===== config.mk =====
export PLATFORM = ihp-sg13g2
export DESIGN_NAME = key_conditioner
export DESIGN_NICKNAME = d
export VERILOG_FILES = /design/src/rtl/key_conditioner.sv
export SDC_FILE = /design/constraint.sdc
export NUM_CORES = 1
export LEC_CHECK = 0
export ABC_AREA = 1
export BUFFER_PORTS_ARGS = -buffer_cell sg13g2_buf_2
export CAP_MARGIN = 20
export CORE_ASPECT_RATIO = 0.9
export CORE_MARGIN = 20
export CORE_UTILIZATION = 50
export DETAILED_ROUTE_END_ITERATION = 8
export PLACE_DENSITY = 0.68
export SYNTH_ARGS = -nofsm -noshare
export SYNTH_HDL_FRONTEND = slang
export SYNTH_SLANG_ARGS = --single-unit

===== constraint.sdc =====
create_clock -name CLK -period 1.7 [get_ports CLK]
set_clock_uncertainty 0.05 [all_clocks]
set_input_delay 0.255 -clock CLK [delete_from_list [all_inputs] [get_ports CLK]]
set_output_delay 0.255 -clock CLK [all_outputs]
set_load 0.005 [all_outputs]

===== src/rtl/key_conditioner.sv =====
// Push-button conditioner for the CLOCK1 time-setting keys: per-key synchroniser,
// debounce filter, press/release one-shots and auto-repeat with a long-hold flag.
module key_conditioner #(
  parameter int unsigned N_KEYS           = 2,
  parameter int unsigned DEBOUNCE_CYC     = 1_000_000,
  parameter int unsigned REPEAT_DELAY_CYC = 25_000_000,
  parameter int unsigned REPEAT_RATE_CYC  = 5_000_000
) (
  input  logic              CLK,
  input  logic              RST,
  input  logic [N_KEYS-1:0] KEY,
  output logic [N_KEYS-1:0] PRESSED,
  output logic [N_KEYS-1:0] PULSE,
  output logic [N_KEYS-1:0] RELEASE,
  output logic [N_KEYS-1:0] LONG
);

  localparam int unsigned DW   = $clog2(DEBOUNCE_CYC + 1);
  localparam int unsigned RMAX = (REPEAT_DELAY_CYC > REPEAT_RATE_CYC) ? REPEAT_DELAY_CYC
                                                                      : REPEAT_RATE_CYC;
  localparam int unsigned RW   = $clog2(RMAX + 1);

  localparam logic [DW-1:0] DB_LAST = DW'(DEBOUNCE_CYC - 1);
  localparam logic [RW-1:0] RD_LAST = RW'(REPEAT_DELAY_CYC - 1);
  localparam logic [RW-1:0] RR_LAST = RW'(REPEAT_RATE_CYC - 1);

  typedef enum logic [1:0] {
    IDLE,
    HELD_WAIT,
    REPEAT
  } state_t;

  logic [N_KEYS-1:0] sync1;
  logic [N_KEYS-1:0] sync2;
  logic [N_KEYS-1:0] level;
  logic [N_KEYS-1:0] disagree;
  logic [N_KEYS-1:0] acc_press;
  logic [N_KEYS-1:0] acc_release;
  logic [DW-1:0]     db_cnt [N_KEYS];

  state_t            state      [N_KEYS];
  state_t            state_nx   [N_KEYS];
  logic [RW-1:0]     rpt_cnt    [N_KEYS];
  logic [RW-1:0]     rpt_cnt_nx [N_KEYS];
  logic [N_KEYS-1:0] pulse_nx;
  logic [N_KEYS-1:0] release_nx;
  logic [N_KEYS-1:0] long_nx;

  always_ff @(posedge CLK or negedge RST) begin
    if (!RST) begin
      sync1 <= '1;
      sync2 <= '1;
    end else begin
      sync1 <= KEY;
      sync2 <= sync1;
    end
  end

  // sync2 is active-low and level active-high, so equal bits mean the input disagrees.
  assign disagree = sync2 ~^ level;

  always_comb begin
    acc_press   = '0;
    acc_release = '0;
    for (int unsigned i = 0; i < N_KEYS; i++) begin
      if (disagree[i] && (db_cnt[i] == DB_LAST)) begin
        acc_press[i]   = ~level[i];
        acc_release[i] = level[i];
      end
    end
  end

  always_ff @(posedge CLK or negedge RST) begin
    if (!RST) begin
      level <= '0;
      for (int unsigned i = 0; i < N_KEYS; i++) begin
        db_cnt[i] <= '0;
      end
    end else begin
      for (int unsigned i = 0; i < N_KEYS; i++) begin
        if (!disagree[i]) begin
          db_cnt[i] <= '0;
        end else if (db_cnt[i] == DB_LAST) begin
          level[i]  <= ~level[i];
          db_cnt[i] <= '0;
        end else begin
          db_cnt[i] <= db_cnt[i] + 1'b1;
        end
      end
    end
  end

  // Release is tested before the repeat boundary so a coincident release suppresses the pulse.
  always_comb begin
    pulse_nx   = '0;
    release_nx = '0;
    long_nx    = LONG;
    for (int unsigned i = 0; i < N_KEYS; i++) begin
      state_nx[i]   = state[i];
      rpt_cnt_nx[i] = rpt_cnt[i];
      case (state[i])
        IDLE: begin
          if (acc_press[i]) begin
            pulse_nx[i]   = 1'b1;
            rpt_cnt_nx[i] = '0;
            state_nx[i]   = HELD_WAIT;
          end
        end
        HELD_WAIT: begin
          if (acc_release[i]) begin
            release_nx[i] = 1'b1;
            long_nx[i]    = 1'b0;
            rpt_cnt_nx[i] = '0;
            state_nx[i]   = IDLE;
          end else if (rpt_cnt[i] == RD_LAST) begin
            pulse_nx[i]   = 1'b1;
            long_nx[i]    = 1'b1;
            rpt_cnt_nx[i] = '0;
            state_nx[i]   = REPEAT;
          end else begin
            rpt_cnt_nx[i] = rpt_cnt[i] + 1'b1;
          end
        end
        REPEAT: begin
          if (acc_release[i]) begin
            release_nx[i] = 1'b1;
            long_nx[i]    = 1'b0;
            rpt_cnt_nx[i] = '0;
            state_nx[i]   = IDLE;
          end else if (rpt_cnt[i] == RR_LAST) begin
            pulse_nx[i]   = 1'b1;
            rpt_cnt_nx[i] = '0;
          end else begin
            rpt_cnt_nx[i] = rpt_cnt[i] + 1'b1;
          end
        end
        default: begin
          long_nx[i]    = 1'b0;
          rpt_cnt_nx[i] = '0;
          state_nx[i]   = IDLE;
        end
      endcase
    end
  end

  always_ff @(posedge CLK or negedge RST) begin
    if (!RST) begin
      PULSE   <= '0;
      RELEASE <= '0;
      LONG    <= '0;
      for (int unsigned i = 0; i < N_KEYS; i++) begin
        state[i]   <= IDLE;
        rpt_cnt[i] <= '0;
      end
    end else begin
      PULSE   <= pulse_nx;
      RELEASE <= release_nx;
      LONG    <= long_nx;
      for (int unsigned i = 0; i < N_KEYS; i++) begin
        state[i]   <= state_nx[i];
        rpt_cnt[i] <= rpt_cnt_nx[i];
      end
    end
  end

  assign PRESSED = level;

endmodule


===== ihp-sg13g2_excerpts/config.mk =====
# Some lines of ihp-sg13g2/config.mk
# A value set with ?= is a default, which the design's own settings replace.
export DONT_USE_CELLS += \
sg13g2_lgcp_1 \
sg13g2_sighold \
sg13g2_slgcp_1 \
sg13g2_dfrbp_2
export CORE_MARGIN ?= 17.5
export PLACE_DENSITY ?= 0.65
export MIN_ROUTING_LAYER    ?= Metal2
export MAX_ROUTING_LAYER    ?= Metal5

===== ihp-sg13g2_excerpts/tech.lef =====
# Some lines of ihp-sg13g2/lef/sg13g2_tech.lef
LAYER Metal2
  TYPE ROUTING ;
  DIRECTION VERTICAL ;
  PITCH 0.48 ;
  WIDTH 0.20 ;
END Metal2
LAYER Metal3
  TYPE ROUTING ;
  DIRECTION HORIZONTAL ;
  PITCH 0.42 ;
  WIDTH 0.20 ;
END Metal3
LAYER Metal4
  TYPE ROUTING ;
  DIRECTION VERTICAL ;
  PITCH 0.48 ;
  WIDTH 0.20 ;
END Metal4
LAYER Metal5
  TYPE ROUTING ;
  DIRECTION HORIZONTAL ;
  PITCH 0.42 ;
  WIDTH 0.20 ;
END Metal5
# Some lines of ihp-sg13g2/lef/sg13g2_stdcell.lef
SITE CoreSite
  CLASS CORE ;
  SIZE 0.48 BY 3.78 ;
END CoreSite

===== ihp-sg13g2_excerpts/setRC.tcl =====
# Some lines of ihp-sg13g2/setRC.tcl
# Resistance in kohm and capacitance in pF, per um of wire. Final timing uses extracted values instead.
set_layer_rc -layer Metal2 -resistance 2.53519E-03 -capacitance 1.69121E-04
set_layer_rc -layer Metal3 -resistance 1.54329E-03 -capacitance 1.82832E-04
set_layer_rc -layer Metal4 -resistance 6.31424E-04 -capacitance 1.66454E-04
set_layer_rc -layer Metal5 -resistance 6.84051E-04 -capacitance 8.57431E-05
set_wire_rc -signal -resistance 2.07259E-03 -capacitance 1.73072E-04
set_wire_rc -clock -resistance 2.48603E-03 -capacitance 1.44812E-04

===== ihp-sg13g2_excerpts/cells.lib =====
/* An excerpt, not the whole library; the values are those that the flow read. It holds, for a
   selection of cell families, the type with the most total area after synthesis of run 1. It also
   covers part of the worst setup path after layout of run 1. Delay tables are given for some arcs
   of that path, cut to the rows and columns near its slews and loads. Other cells, attributes and
   tables are omitted. */
/* ihp-sg13g2/lib/sg13g2_stdcell_typ_1p20V_25C.lib */
library (sg13g2_stdcell_typ_1p20V_25C) {
  delay_model : table_lookup;
  capacitive_load_unit (1,pf);
  leakage_power_unit : "1pW";
  time_unit : "1ns";
  voltage_unit : "1V";
  nom_temperature : 25;
  nom_voltage : 1.2;
  operating_conditions (sg13g2_stdcell_typ_1p20V_25C) {
    process : 1;
    temperature : 25;
    voltage : 1.2;
  }
  lu_table_template (TIMING_DELAY_7x7ds1) {
    variable_1 : input_net_transition;
    variable_2 : total_output_net_capacitance;
  }
  cell (sg13g2_dfrbpq_1) {
    area : 48.9888;
    cell_leakage_power : 510.516;
    pin (Q) {
      direction : "output";
      function : "IQ";
      max_capacitance : 0.3;
    }
    pin (CLK) {
      direction : "input";
      capacitance : 0.00276968;
    }
    pin (D) {
      direction : "input";
      capacitance : 0.00141962;
    }
    pin (RESET_B) {
      direction : "input";
      capacitance : 0.00508666;
    }
    ff (IQ,IQN) {
      clear : "RESET_B'";
      clocked_on : "CLK";
      next_state : "D";
    }
  }
  cell (sg13g2_dfrbpq_2) {
    area : 50.8032;
    pin (Q) {
      direction : "output";
      function : "IQ";
      max_capacitance : 0.6;
      timing () {
        related_pin : "CLK";
        timing_sense : non_unate;
        timing_type : rising_edge;
        cell_rise (TIMING_DELAY_7x7ds1) {
          index_1 ("0.0186, 0.0966");
          index_2 ("0.001, 0.0468");
          values ( \
            "0.167479, 0.239245", \
            "0.205028, 0.276785" \
          );
        }
      }
    }
    pin (CLK) {
      direction : "input";
      capacitance : 0.00277906;
    }
    pin (D) {
      direction : "input";
      capacitance : 0.00142328;
    }
    pin (RESET_B) {
      direction : "input";
      capacitance : 0.00513072;
    }
    ff (IQ,IQN) {
      clear : "RESET_B'";
      clocked_on : "CLK";
      next_state : "D";
    }
  }
  cell (sg13g2_inv_1) {
    area : 5.4432;
    cell_leakage_power : 63.0032;
    pin (Y) {
      direction : "output";
      function : "!(A)";
      max_capacitance : 0.3;
    }
    pin (A) {
      direction : "input";
      capacitance : 0.00286745;
    }
  }
  cell (sg13g2_nand2_1) {
    area : 7.2576;
    cell_leakage_power : 81.2456;
    pin (Y) {
      direction : "output";
      function : "!(A*B)";
      max_capacitance : 0.3;
    }
    pin (A) {
      direction : "input";
      capacitance : 0.00288593;
    }
    pin (B) {
      direction : "input";
      capacitance : 0.00297812;
    }
  }
  cell (sg13g2_nand2_2) {
    area : 10.8864;
    pin (Y) {
      direction : "output";
      function : "!(A*B)";
      max_capacitance : 0.6;
      timing () {
        related_pin : "A";
        timing_sense : negative_unate;
        timing_type : combinational;
        cell_fall (TIMING_DELAY_7x7ds1) {
          index_1 ("0.0186, 0.0966");
          index_2 ("0.001, 0.0468");
          values ( \
            "0.027759, 0.128487", \
            "0.0486642, 0.169885" \
          );
        }
      }
      timing () {
        related_pin : "B";
        timing_sense : negative_unate;
        timing_type : combinational;
        cell_fall (TIMING_DELAY_7x7ds1) {
          index_1 ("0.0186, 0.0966, 0.174");
          index_2 ("0.001, 0.0468");
          values ( \
            "0.0335398, 0.133185", \
            "0.0573555, 0.170153", \
            "0.0707263, 0.201703" \
          );
        }
      }
    }
    pin (A) {
      direction : "input";
      capacitance : 0.00559162;
    }
    pin (B) {
      direction : "input";
      capacitance : 0.00571313;
    }
  }
  cell (sg13g2_nand3_1) {
    area : 9.072;
    pin (Y) {
      direction : "output";
      function : "!(A*B*C)";
      max_capacitance : 0.3;
      timing () {
        related_pin : "A";
        timing_sense : negative_unate;
        timing_type : combinational;
        cell_fall (TIMING_DELAY_7x7ds1) {
          index_1 ("0.174, 0.3294, 0.6408");
          index_2 ("0.001, 0.0234");
          values ( \
            "0.0856332, 0.252329", \
            "0.108146, 0.311207", \
            "0.140848, 0.401689" \
          );
        }
      }
    }
    pin (A) {
      direction : "input";
      capacitance : 0.00287977;
    }
    pin (B) {
      direction : "input";
      capacitance : 0.00300949;
    }
    pin (C) {
      direction : "input";
      capacitance : 0.00297917;
    }
  }
  cell (sg13g2_nor2_1) {
    area : 7.2576;
    cell_leakage_power : 82.9235;
    pin (Y) {
      direction : "output";
      function : "!(A+B)";
      max_capacitance : 0.3;
    }
    pin (A) {
      direction : "input";
      capacitance : 0.00304068;
    }
    pin (B) {
      direction : "input";
      capacitance : 0.00291906;
    }
  }
  cell (sg13g2_nor2_2) {
    area : 10.8864;
    pin (Y) {
      direction : "output";
      function : "!(A+B)";
      max_capacitance : 0.3;
      timing () {
        related_pin : "B";
        timing_sense : negative_unate;
        timing_type : combinational;
        cell_rise (TIMING_DELAY_7x7ds1) {
          index_1 ("0.0186, 0.0966, 0.174");
          index_2 ("0.001, 0.0234");
          values ( \
            "0.0310609, 0.0993172", \
            "0.0515849, 0.133242", \
            "0.062146, 0.161613" \
          );
        }
      }
    }
    pin (A) {
      direction : "input";
      capacitance : 0.00580332;
    }
    pin (B) {
      direction : "input";
      capacitance : 0.00560432;
    }
  }
  cell (sg13g2_nor2b_2) {
    area : 12.7008;
    pin (Y) {
      direction : "output";
      function : "!(A+!B_N)";
      max_capacitance : 0.6;
      timing () {
        related_pin : "A";
        timing_sense : negative_unate;
        timing_type : combinational;
        cell_rise (TIMING_DELAY_7x7ds1) {
          index_1 ("0.0186, 0.0966");
          index_2 ("0.001, 0.0468");
          values ( \
            "0.0307219, 0.166918", \
            "0.0513053, 0.202243" \
          );
        }
      }
    }
    pin (A) {
      direction : "input";
      capacitance : 0.00567165;
    }
    pin (B_N) {
      direction : "input";
      capacitance : 0.00268047;
    }
  }
}

# Word level (Yosys, flattened, before mapping)
# Index checks and enable logic that the tools add are counted.
# word_totals
register_bits,106
inputBits,4
output_inout_bits,8
word_cells,105
# op_classes
n_addsub,4
eq_ne,16
muxes,54
bitwise_logic,5
reduce_logical,12
# op_table
cell,count
$mux W25,10
$pmux W25 S3,2
$mux W20,4
$add A25 B1 Y25 const B,2
$eq A25 B23 Y1 const B,2
$eq A25 B25 Y1 const B,2
$add A20 B1 Y20 const B,2
$eq A20 B20 Y1 const B,2
$mux W1,24
$mux W2,8
$pmux W1 S3,4
$pmux W2 S3,2
$reduce_and A3 Y1,4
$ne A2 B2 Y1 const B,4
$ne A3 B3 Y1 const B,2
$eq A2 B1 Y1 const B,2
$eq A2 B2 Y1 const B,2
$logic_not A2 Y1,2
$not A1 Y1,4
$reduce_and A2 Y1,2
$reduce_or A2 Y1,2
$logic_and A1 B1 Y1,2
$xnor A2 B2 Y2,1

# Depth between registers and ports, before layout
# Gate-level depths: netlist of run 1.
# logic_depth
word_depth,5
mapped_depth,16
mapped_depth_nobuf,16

# Worst setup path after synthesis of run 1
# Ideal clock, no wire load.
# synth_timing
kind,register to register
from,register db_cnt[0] in the netlist's numbering
to,register db_cnt[18] in the netlist's numbering
setup_time_ns,0.120
arrival_time_ns,1.372
t_required_ns,1.530
setup_slack_ns,0.158
path_stages_with_launch,17
n_path_buf,0
period_less_slack_ns,1.542
path_cell_list,dfrbpq_1 -> nand2_2 -> nor2b_2 -> nand2_2 -> nor2b_2 -> nand2_2 -> nor2_2 -> nand2_2 -> nor3_2 -> nand2_2 -> nor2b_2 -> nand2_2 -> nor3_2 -> nand3_1 -> nand2_1 -> nand2_1 -> nor2_1
# synth_via
elab_chain_len,3
elab_cells_between_ends,4
cone_classes,add/sub (1); eq/ne (1); mux (2)
# synth_lines
element,line_no,source
from (decl),39,logic [DW-1:0] db_cnt [N_KEYS];
"from (signal, indexed assignment)",87,db_cnt[i] <= db_cnt[i] + 1'b1;
$add A20 B1 Y20 / $eq A20 B20 Y1 (equally long branches),"87, 83",
$mux W20 *,83,end else if (db_cnt[i] == DB_LAST) begin
$mux W20 *,81,if (!disagree[i]) begin
# Mark *: on every way between the ends. The rest lies on a longest branch, timed or not.
# A chain may end at the register's enable or synchronous reset.

# Worst setup path in the final report of run 1
# Same ends and word-level chain as after synthesis.

# Cells and area after synthesis of run 1, for the excerpt's cell types
# synth_cell_usage
cell,count,total_area_um2
dfrbpq_1,106,5192.8
nor2_1,121,878.2
nand2_1,74,537.1
inv_1,95,517.1
nand3_1,25,226.8
nand2_2,9,98.0
nor2_2,5,54.4
nor2b_2,3,38.1
other types (16),181,1792.6
all cells,619,9335.1

# Cell delays on the worst setup path of the routed design of run 1
# With extracted wires. A load is pins plus wire; the timer also models wire resistance, so a delay can differ from the table's value at that load.
# layout_path_start
kind,register to register
launch_clock_arrival_ns,0.2944
# layout_path_arcs
cell,arc,edge_in_out,input_wire_delay_ns,in_slew_ns,output_load_pF,arc_delay_ns
dfrbpq_2,CLK->Q,rise->rise,0.0000,0.0287,0.0144,0.1933
nand2_2,B->Y,rise->fall,0.0001,0.0425,0.0100,0.0612
nor2b_2,A->Y,fall->rise,0.0001,0.0431,0.0113,0.0689
nand2_2,A->Y,rise->fall,0.0001,0.0657,0.0106,0.0641
nor2b_2,A->Y,fall->rise,0.0001,0.0497,0.0104,0.0682
nand2_2,A->Y,rise->fall,0.0001,0.0633,0.0111,0.0645
nor2_2,B->Y,fall->rise,0.0001,0.0505,0.0102,0.0698
nand2_2,A->Y,rise->fall,0.0001,0.0626,0.0147,0.0730
nor3_2,C->Y,fall->rise,0.0003,0.0602,0.0154,0.1245
nand2_2,B->Y,rise->fall,0.0002,0.1306,0.0101,0.0871
nor2b_2,A->Y,fall->rise,0.0000,0.0518,0.0095,0.0660
nand2_2,A->Y,rise->fall,0.0000,0.0603,0.0127,0.0675
nor3_2,C->Y,fall->rise,0.0001,0.0544,0.0234,0.1594
nand3_1,A->Y,rise->fall,0.0005,0.1772,0.0148,0.1891
nand2_1,B->Y,fall->rise,0.0002,0.1618,0.0069,0.0898
nand2_2,A->Y,rise->fall,0.0001,0.0654,0.0065,0.0539
nor2_2,B->Y,fall->rise,0.0001,0.0482,0.0018,0.0416
# layout_capture
arrival_time_ns,1.8388
t_required_ns,1.8296
setup_slack_ns,-0.0092

==> results by group, run 1 <==
Setup path
  – Crit path cell chain: nand2_2 -> nor2b_2 -> nand2_2 -> nor2b_2 -> nand2_2 -> nor2_2 -> nand2_2 -> nor3_2 -> nand2_2 -> nor2b_2 -> nand2_2 -> nor3_2 -> nand3_1 -> nand2_1 -> nand2_2 -> nor2_2
  – Critical Path Fanout Max: 5
  – Worst path arrival time: 1.84 ns
  – Most frequent CP cell: nand2_2
  – CP Capture Type: register
  – WP buf/inv: 0
  – CP delay by family, top: simple AND/OR/NAND/NOR gates
  – Crit path kind: register to register
  – Data required, critical path: 1.83 ns
  – CP max stage cell: dfrbpq_2
  – Critical Path Max Stage Delay: 0.19 ns
  – CP startpoint kind: register

Routing
  – Vias: 4401
  – Detailed-route wire length: 15.37 mm
  – DR iter-0 viols: 199
  – Routed WL per cell: 20.17 um
  – Uppermost layer routed: Metal4
  – Wl on Metal2: 8.283 mm
  – Initial DRT Pass Iterations: 4
  – Wire length on Metal3: 6.776 mm
  – Drt via density: 5.776
  – Antenna viol nets, final: 0
  – Drt drc: 0
  – WL Metal4: 309 um

Synthesis
  – Synthesized instance count: 619
  – Sequential share of the synthesized area: 55.63%
  – Largest family of logic cells by synthesized area: simple AND/OR/NAND/NOR gates
  – #FFs+latches synth: 106
  – Mapped Area: 9335 um2
  – Unique masters post-synth: 24
  – Syn Area/Cell: 15.08 um2
  – Multiplexer share of the synthesized area: 0%
  – Synth warn: 1
  – Xor/xnor share of the synthesized area: 1.088%
  – Simple-gate share of the synthesized area: 34.66%
  – Syn nets: 623
  – Post-synthesis compound-gate area fraction: 2.682%

Power
  – Pwr/cell area: 498.1 nW/um2
  – Sequential power share: 60.6%
  – Sw power: 0.7680 mW
  – Comb pwr share: 1.2%
  – Max VDD drop: 10.76 mV
  – Clk pwr share: 38.1%
  – Net Sw Frac: 13.73%
  – Internal: 4.825 mW
  – Lkg Pwr: 480.3 nW

STA
  – Final period util: 100.5%
  – Min Clock Period, post-route: 1.709 ns
  – Fmax: 0.5851 GHz
  – Max-fanout violation count: 1
  – Slew margin rel.: 86.74%
  – Final slew viol count: 0
  – Min setup slack post-route: -0.009154 ns
  – Final setup fails: 3
  – Unrepaired setup endpoints after global routing: yes
  – Hold Fails Final Rpt: 0
  – Worst slew pin tran: 0.3326 ns
  – Worst hold slack: 0.1444 ns

Clock network
  – Clock Path Buffers: 2
  – Root Driver: buf_8
  – Clock-pin slew on the worst setup and hold paths: 0.03 ns
  – TritonCTS clock tree: done
  – Clock sinks: 106
  – Worst-Skew Late Latency: 0.30 ns
  – H-Tree Depth: 4
  – Total CTS buffers: 17

Global route
  – Initial antenna violation count: 0
  – Largest net degree at the start of global routing: 17
  – Number of global-route vias before repair: 4457
  – Total track usage: 6.820%
  – Overflow after GRT: 0
  – First-pass GRT wire length: 25.24 mm

Floorplan
  – Die H: 169.6 um
  – Core ar.: 17900 um2
  – Starting density of the core: 52.14%
  – Die width: 184.0 um
  – Die Area: 31220 um2
  – Rows: 33
  – Well tap count: 0
  – I/O Pins: 12

Hold path
  – Hold/Removal Path Class: register to register

Final layout
  – Area Overhead vs Synth: 20.29%
  – Net count, final: 762
  – Fillers: 903
  – ANT cells: 0
  – Share of cells above drive strength 1: 13.39%

Run status
  – Status: complete, but fails checks
  – Failing checks: fanout limit, setup timing

Job
  – Max Cap Viol: 0

Place
  – Dpl ws: -0.05789 ns
  – RD Place Congestion: 0.4723
  – Post-DP HPWL: 11.09 mm
  – Count of input and output buffers: 11
## through the flow
stage,cells,TNS [ns],power (mW),util (%),area (um2)
after CTS,736,0,5.625,60.71,10870
after detailed placement,695,-0.1595,3.489,55.42,9921
after global placement,695,-0.01259,3.486,55.42,9921
after floorplan,619,0,3.440,-,9335
after global routing,762,-0.7700,5.733,62.72,11230
final,762,-0.01712,5.594,62.72,11230
## logic make-up (layout without fill, tap and decap cells)
kind of cell	Yosys count	after routing
AND/OR/NAND/NOR	379	379
flip-flops	106	106
buffers and inverters	100	243
AO/OA/AOI/OAI	27	27
XOR/XNOR	7	7
## synthesized netlist by cell type
master | count | area [um2]
and3_1 | 4 | 50.80
nand2_2 | 9 | 97.98
and2_1 | 6 | 54.43
inv_1 | 95 | 517.1
a21oi_1 | 14 | 127.0
nor2_1 | 121 | 878.2
nand3_1 | 25 | 226.8
nor3_2 | 7 | 114.3
buf_1 | 4 | 29.03
nand3b_1 | 1 | 12.70
xnor2_1 | 5 | 72.58
dfrbpq_1 | 106 | 5193
buf_2 | 1 | 9.072
a221oi_1 | 1 | 14.52
nand2b_1 | 11 | 99.79
xor2_1 | 2 | 29.03
nor2b_2 | 3 | 38.10
nor4_1 | 12 | 130.6
nor2b_1 | 12 | 108.9
nor2_2 | 5 | 54.43
nand2_1 | 74 | 537.1
nor3_1 | 76 | 689.5
o21ai_1 | 12 | 108.9
nand4_1 | 13 | 141.5
## layout make-up
| class | count | area, um2 | area share [%] |
|---|---|---|---|
| Clock inverter | 6 | 32.66 | 0.2908 |
| Clock buffer | 17 | 749.3 | 6.673 |
| Multi-Input combinational cell | 413 | 3739 | 33.30 |
| Timing Repair Buffer | 125 | 985.2 | 8.774 |
| Sequential cell | 106 | 5200 | 46.31 |
| Inverter | 95 | 522.5 | 4.653 |
## cells in the final DEF (no fill, tap or decap), types with 4 or more instances in the layout
cell type / n
nor2_1: 111
and3_1: 4
nor3_1: 72
xnor2_1: 5
nor3_2: 11
nor4_2: 4
nand3_1: 25
buf_2: 21
nor2b_2: 4
dfrbpq_1: 102
dfrbpq_2: 4
nand2_2: 20
a21oi_1: 14
nor4_1: 8
nor2_2: 15
nand2b_1: 11
buf_16: 16
nand4_1: 13
buf_1: 99
and2_1: 6
nand2_1: 63
nor2b_1: 11
inv_1: 98
o21ai_1: 12
## timing repair
action | CTS | global route
setup buffers | 18 | 25
endpoints found under the setup margin | 11 | 59
pin swaps | 7 | 18
gates resized for setup | 4 | 40
hold buffers | 0 | 2
endpoints found under the hold margin | 0 | 2
## registers in the layout, summed over array words and instances (netlist names)
signal   count
PULSE        2
sync1        2
state        4
db_cnt      40
sync2        2
LONG         2
rpt_cnt     50
RELEASE      2
PRESSED      2
## final timing paths
check	start	to	slack, ns	cells past startpoint
min in group asynchronous	RST	rpt_cnt[26]$_DFFE_PN0P_	0.15	1
max in group asynchronous	RST	db_cnt[38]$_DFF_PN0_	0.97	3
worst max register to register	db_cnt[0]$_DFF_PN0_	db_cnt[18]$_DFF_PN0_	-0.009	16
worst max-delay path	db_cnt[0]$_DFF_PN0_	db_cnt[18]$_DFF_PN0_	-0.009	16
worst min-delay path	sync1[0]$_DFF_PN1_	sync2[0]$_DFF_PN1_	0.14	0
worst min register to register	sync1[0]$_DFF_PN1_	sync2[0]$_DFF_PN1_	0.14	0
## power groups by stage
stage                     combinational, mW  sequential (mW)  clock [mW]
after floorplan                      0.0174             3.42           0
after global placement               0.0652             3.42           0
after detailed placement             0.0669             3.42           0
after CTS                            0.0673             3.39        2.17
after global routing                 0.0793             3.39        2.26
final                                0.0699             3.39        2.13
## routing by layer
metal	global-route usage [%]	up-vias
Metal5	0	-
Metal4	0	0
Metal3	10.95	75
Metal2	17.04	1966
Metal1	-	2360
Note: power is estimated with default switching activity, not from simulation.
==> inputs of run 2 (changes only) <==
CORE_ASPECT_RATIO = not set   (was 0.9)
==> run 2 against run 1 <==
Compared with the run above: register-to-register slack improved by 0.03 ns; clock-buffer cell count did not move; first-iteration DRC count fell by 5.0%; combinational power fell by 0.9%; routed wire length fell by 1.7%; core utilization fell by 2.9 points; largest cell class unchanged; the run ends with fanout limit unresolved.
==> results by group, run 2 (same netlist as run 1, synthesis figures left out) <==
STA
  – Fmax: 0.5941 GHz
  – Final setup fails: 0
  – Worst hold slack: 0.1304 ns
  – Hold Fails Final Rpt: 0
  – Max-fanout violation count: 1
  – Slew margin rel.: 87.29%
  – Min setup slack post-route: 0.01664 ns
  – Setup TNS: 0 ns
  – Final period util: 99.02%
  – Final slew viol count: 0
  – Unrepaired setup endpoints after global routing: yes
  – Worst slew pin tran: 0.3186 ns
  – Min Clock Period, post-route: 1.683 ns

Routing
  – Detailed-route wire length: 15.11 mm
  – Wl on Metal2: 8.553 mm
  – Drt via density: 5.868
  – WL Metal4: 278 um
  – Antenna viol nets, final: 0
  – DR iter-0 viols: 189
  – Initial DRT Pass Iterations: 4
  – Drt drc: 0
  – Wire length on Metal3: 6.280 mm
  – Routed WL per cell: 20.31 um
  – Vias: 4366
  – Uppermost layer routed: Metal4

Place
  – Dpl ws: -0.06120 ns
  – Count of input and output buffers: 11
  – Post-DP HPWL: 10.86 mm
  – RD Place Congestion: 0.4693
  – Placed cell count: 688
  – Post-placement cell area: 9865 um2

Run status
  – Failing checks: fanout limit
  – Status: complete, but fails checks

Global route
  – First-pass GRT wire length: 24.22 mm
  – Total track usage: 6.529%
  – Initial antenna violation count: 0
  – Largest net degree at the start of global routing: 17
  – Overflow after GRT: 0
  – Number of global-route vias before repair: 4311

Floorplan
  – Core ar.: 18040 um2
  – Die Area: 31200 um2
  – Die H: 176.6 um
  – I/O Pins: 12
  – Rows: 35
  – Starting density of the core: 51.76%
  – Well tap count: 0
  – Die width: 176.6 um

Final layout
  – ANT cells: 0
  – Largest Register: rpt_cnt
  – Most frequent cells in the layout: 106 x nor2_1, 103 x dfrbpq_1, 97 x inv_1
  – Design Area, Final: 10780 um2
  – Max reg flops: 50
  – Final Non-Filler Cells: 744
  – Share of cells above drive strength 1: 14.65%
  – Net count, final: 744
  – Area Overhead vs Synth: 15.53%
  – Commonest non-fill, non-tap cell in the layout: nor2_1
  – Fin util: 59.80%
  – Top flop regs: rpt_cnt (50), db_cnt (40), state (4)
  – Fillers: 980

Power
  – Lkg Pwr: 496.2 nW
  – Sequential power share: 71.0%
  – Internal: 4.119 mW
  – Sw power: 0.6497 mW
  – Net Sw Frac: 13.62%
  – Max VDD drop: 7.031 mV
  – Total power: 4.769 mW
  – Pwr/cell area: 442.2 nW/um2
  – Comb pwr share: 1.5%
  – Clk pwr share: 27.6%

Setup path
  – CP delay by family, top: simple AND/OR/NAND/NOR gates
  – CP startpoint kind: register
  – CP Capture Type: register
  – Critical Path Max Stage Delay: 0.19 ns
  – WP buf/inv: 1
  – Critical Path Fanout Max: 4
  – Data required, critical path: 1.87 ns
  – Worst path arrival time: 1.85 ns
  – Most frequent CP cell: nand2_2
  – Crit path kind: register to register
  – CP max stage cell: dfrbpq_1
  – Crit path cell chain: nand2_2 -> nor2b_2 -> nand2_2 -> nor2b_2 -> nand2_2 -> nor2_2 -> nand2_2 -> nor3_2 -> nand2_2 -> nor2b_2 -> nand2_2 -> nor3_2 -> buf_2 -> nand2_2 -> nor2b_2 -> nor2_2 -> nor2_2

Clock network
  – Worst-Skew Late Latency: 0.34 ns
  – TritonCTS clock tree: done
  – Root Driver: buf_4
  – Clock Path Buffers: 2
  – Clock-pin slew on the worst setup and hold paths: 0.04 ns
  – H-Tree Depth: 4
  – Total CTS buffers: 17
  – Clock sinks: 106

Job
  – Max Cap Viol: 0

Hold path
  – Hold/Removal Path Class: input pin to async pin
## run 2: cell types whose count changed in the layout (fill, tap and decap cells not counted), sizes merged
cell	delta
buf	-18
## run 2: metal layers
metal	track usage [%]	up-vias
Metal1	-	2329
Metal2	16.87	1968
Metal3	10.06	69
Metal4	0	0
Metal5	0	-
## run 2: final timing paths
kind,startpoint,to,slack (ns),depth (start not counted)
min in group CLK,sync1[0]$_DFF_PN1_,sync2[0]$_DFF_PN1_,0.16,0
min,RST,rpt_cnt[40]$_DFFE_PN0P_,0.13,1
max reg2reg,db_cnt[1]$_DFF_PN0_,db_cnt[17]$_DFF_PN0_,0.02,17
min reg2reg,sync1[0]$_DFF_PN1_,sync2[0]$_DFF_PN1_,0.16,0
max in group asynchronous,RST,PULSE[1]$_DFF_PN0_,0.93,3
max,db_cnt[1]$_DFF_PN0_,db_cnt[17]$_DFF_PN0_,0.02,17
## run 2: repair_timing
| item | in CTS | in global routing |
|---|---|---|
| setup buffers | 7 | 24 |
| hold buffers | 2 | 0 |
| endpoints found under the hold margin | 2 | 0 |
| gates resized for setup | 2 | 50 |
| setup endpoints to repair | 11 | 56 |
| pin swaps | 5 | 18 |
## run 2: area by class of cell
cell class / instances / area (um2) / share of cell area, %
Timing Repair Buffer: 107 / 849.1 / 7.873
Inverter: 95 / 524.4 / 4.862
Clock inverter: 6 / 32.66 / 0.3028
Sequential cell: 106 / 5198 / 48.20
Clock buffer: 17 / 391.9 / 3.634
Multi-Input combinational cell: 413 / 3788 / 35.13
## run 2: power by group through the flow
stage / Combinational (mW) / Clock, mW / Sequential [mW]
after floorplan: 0.0174 / 0 / 3.42
after global placement: 0.0654 / 0 / 3.42
after detailed placement: 0.0668 / 0 / 3.42
after CTS: 0.0701 / 1.35 / 3.38
after global routing: 0.0783 / 1.44 / 3.38
final: 0.0693 / 1.32 / 3.38
==> inputs of run 3 (changes only) <==
CORE_UTILIZATION = 41   (was 50)
GPL_ROUTABILITY_DRIVEN = 1   (was not set)
PLACE_DENSITY = 0.57   (was 0.68)
==> run 3 against run 2 <==
Compared with the run above: the run still ends with fanout limit unresolved; largest cell class unchanged; sequential cell count unchanged; global-route usage down 0.86 points; combinational power up 0.9%; non-clock buffer count up 24; routed wire length up 3.0%; sequential share of layout area down 2.5 points.
==> results by group, run 3 (same netlist as run 1, synthesis figures left out) <==
Run status
  – Status: complete, but fails checks
  – Failing checks: fanout limit

Routing
  – Initial DRT Pass Iterations: 4
  – Vias: 4377
  – Detailed-route wire length: 15.57 mm
  – Drt drc: 0
  – Drt via density: 5.699
  – Routed WL per cell: 20.27 um
  – Antenna viol nets, final: 0
  – DR iter-0 viols: 207

Clock network
  – Clock Path Buffers: 2
  – TritonCTS clock tree: done
  – Root Driver: buf_8
  – Clock-pin slew on the worst setup and hold paths: 0.03 ns
  – H-Tree Depth: 4
  – Worst-Skew Late Latency: 0.31 ns
  – Total CTS buffers: 17
  – Hold buffers post-CTS: 0
  – Clock sinks: 106

Setup path
  – Reg2Reg Setup Slack: 0.002 ns
  – Reg2Reg Depth: 17
  – CP startpoint kind: register
  – Critical Path Fanout Max: 5
  – Crit path kind: register to register
  – End of the worst register-to-register path: db_cnt[19]$_DFF_PN0_
  – Data required, critical path: 1.84 ns
  – CP Capture Type: register
  – Worst r2r src: db_cnt[0]$_DFF_PN0_
  – Worst path arrival time: 1.83 ns

Floorplan
  – Rows: 39
  – Core ar.: 22220 um2
  – Well tap count: 0
  – Die Area: 36440 um2
  – Die width: 190.9 um
  – Die H: 190.9 um
  – Starting density of the core: 42.01%
  – I/O Pins: 12

Global route
  – Overflow after GRT: 0
  – Initial antenna violation count: 0
  – Largest net degree at the start of global routing: 17
  – Number of global-route vias before repair: 4356
  – Total track usage: 5.671%
  – First-pass GRT wire length: 24.67 mm

Hold path
  – HP Start: KEY[0]
  – Worst hold stages: 2
  – Hold Crit Endpoint: sync1[0]$_DFF_PN1_
  – Hold/Removal Path Class: input pin to register

Final layout
  – Reg area: 5206 um2
  – Max reg flops: 50
  – Multi-input gate area: 3845 um2
  – Largest Register: rpt_cnt
  – Top flop regs: rpt_cnt (50), db_cnt (40), state (4)
  – Commonest non-fill, non-tap cell in the layout: nor2_1
  – Share of cells above drive strength 1: 16.80%
  – Net count, final: 768
  – ANT cells: 0
  – Fillers: 1307
  – Final Non-Filler Cells: 768
  – Most frequent cells in the layout: 109 x nor2_1, 106 x buf_1, 99 x dfrbpq_1
  – Area Overhead vs Synth: 22.10%

STA
  – Final slew viol count: 0
  – Slew margin rel.: 87.53%
  – Final period util: 99.91%
  – Final setup fails: 0
  – Worst slew pin tran: 0.3127 ns
  – Unrepaired setup endpoints after global routing: yes
  – Max-fanout violation count: 1
  – Fmax: 0.5888 GHz
  – Min Clock Period, post-route: 1.698 ns
  – Min setup slack post-route: 0.001599 ns
  – Hold Fails Final Rpt: 0

Place
  – Count of input and output buffers: 11
  – Dpl ws: 0.00006917 ns
  – RD Place Congestion: 0.4661
  – Post-DP HPWL: 11.19 mm
  – Placed cell count: 696

Power
  – Lkg Pwr: 722.4 nW
  – Max VDD drop: 6.726 mV
  – Pwr/cell area: 491.7 nW/um2

Job
  – Max Cap Viol: 0
-- run 3: changes by cell type in the layout (fill, tap and decap cells not counted), sizes merged --
cell	delta
dlygate4sd3	-2
buf	+26
-- run 3: worst max path at each step --
stage                               startpoint                      end  cells past startpoint
after global placement    db_cnt[16]$_DFF_PN0_  rpt_cnt[15]$_DFFE_PN0P_                     11
after detailed placement   db_cnt[1]$_DFF_PN0_     db_cnt[18]$_DFF_PN0_                     16
after global routing       db_cnt[0]$_DFF_PN0_     db_cnt[19]$_DFF_PN0_                     17
after CTS                  db_cnt[0]$_DFF_PN0_     db_cnt[18]$_DFF_PN0_                     16
after floorplan            db_cnt[0]$_DFF_PN0_     db_cnt[18]$_DFF_PN0_                     16
final                      db_cnt[0]$_DFF_PN0_     db_cnt[19]$_DFF_PN0_                     17
-- run 3: stage by stage --
step	TNS, ns	hold slack [ns]	utilization (%)	cell area, um2	power (mW)
2_1_floorplan	0	0.1336	-	9335	3.440
3_3_place_gp	0	0.1347	44.68	9928	3.488
3_5_place_dp	0	0.1342	44.68	9928	3.490
4_1_cts	0	0.0006204	48.42	10760	5.642
5_1_grt	-2.187	0.003080	51.30	11400	5.741
6_report	0	0.01488	51.30	11400	5.605
-- run 3: area by class of cell --
cell class / count / share of cell area, %
Sequential cell: 106 / 45.67
Clock buffer: 17 / 6.574
Timing Repair Buffer: 131 / 9.058
Clock inverter: 6 / 0.2865
Multi-Input combinational cell: 413 / 33.73
Inverter: 95 / 4.680
-- run 3: layer usage --
metal   vias to the layer above  wire, um  GRT usage, %
Metal5                        -        36             0
Metal1                     2379         -             -
Metal3                       68      6559         9.277
Metal2                     1928      8644         13.93
Metal4                        2       327             0
-- run 3: timing repair --
item | CTS | global route
setup buffers | 3 | 47
endpoints found under the setup margin | 8 | 60
pin swaps | 5 | 29
resized for setup | 4 | 69
-- run 3: power by group --
group	switching, mW	internal [mW]	total, mW
combinational	0.0513	0.0185	0.0699
sequential	0.00517	3.39	3.39
clock	0.722	1.42	2.14
total	0.778	4.83	5.60
-- run 3: critical path, stage by stage, from the launching register on --
cell and delay [ns]:
dfrbpq_2 0.19, nand2_2 0.06, nor2b_2 0.08, nand2_2 0.07, nor2b_2 0.08, nand2_2 0.07, nor2_2 0.07, nand2_2 0.07
nor3_2 0.12, nand2_2 0.07, nor2b_2 0.08, nand2_2 0.08, nor3_2 0.15, buf_1 0.11, nand3_1 0.07, nand2b_1 0.05
nand2_1 0.05, nor2_1 0.05
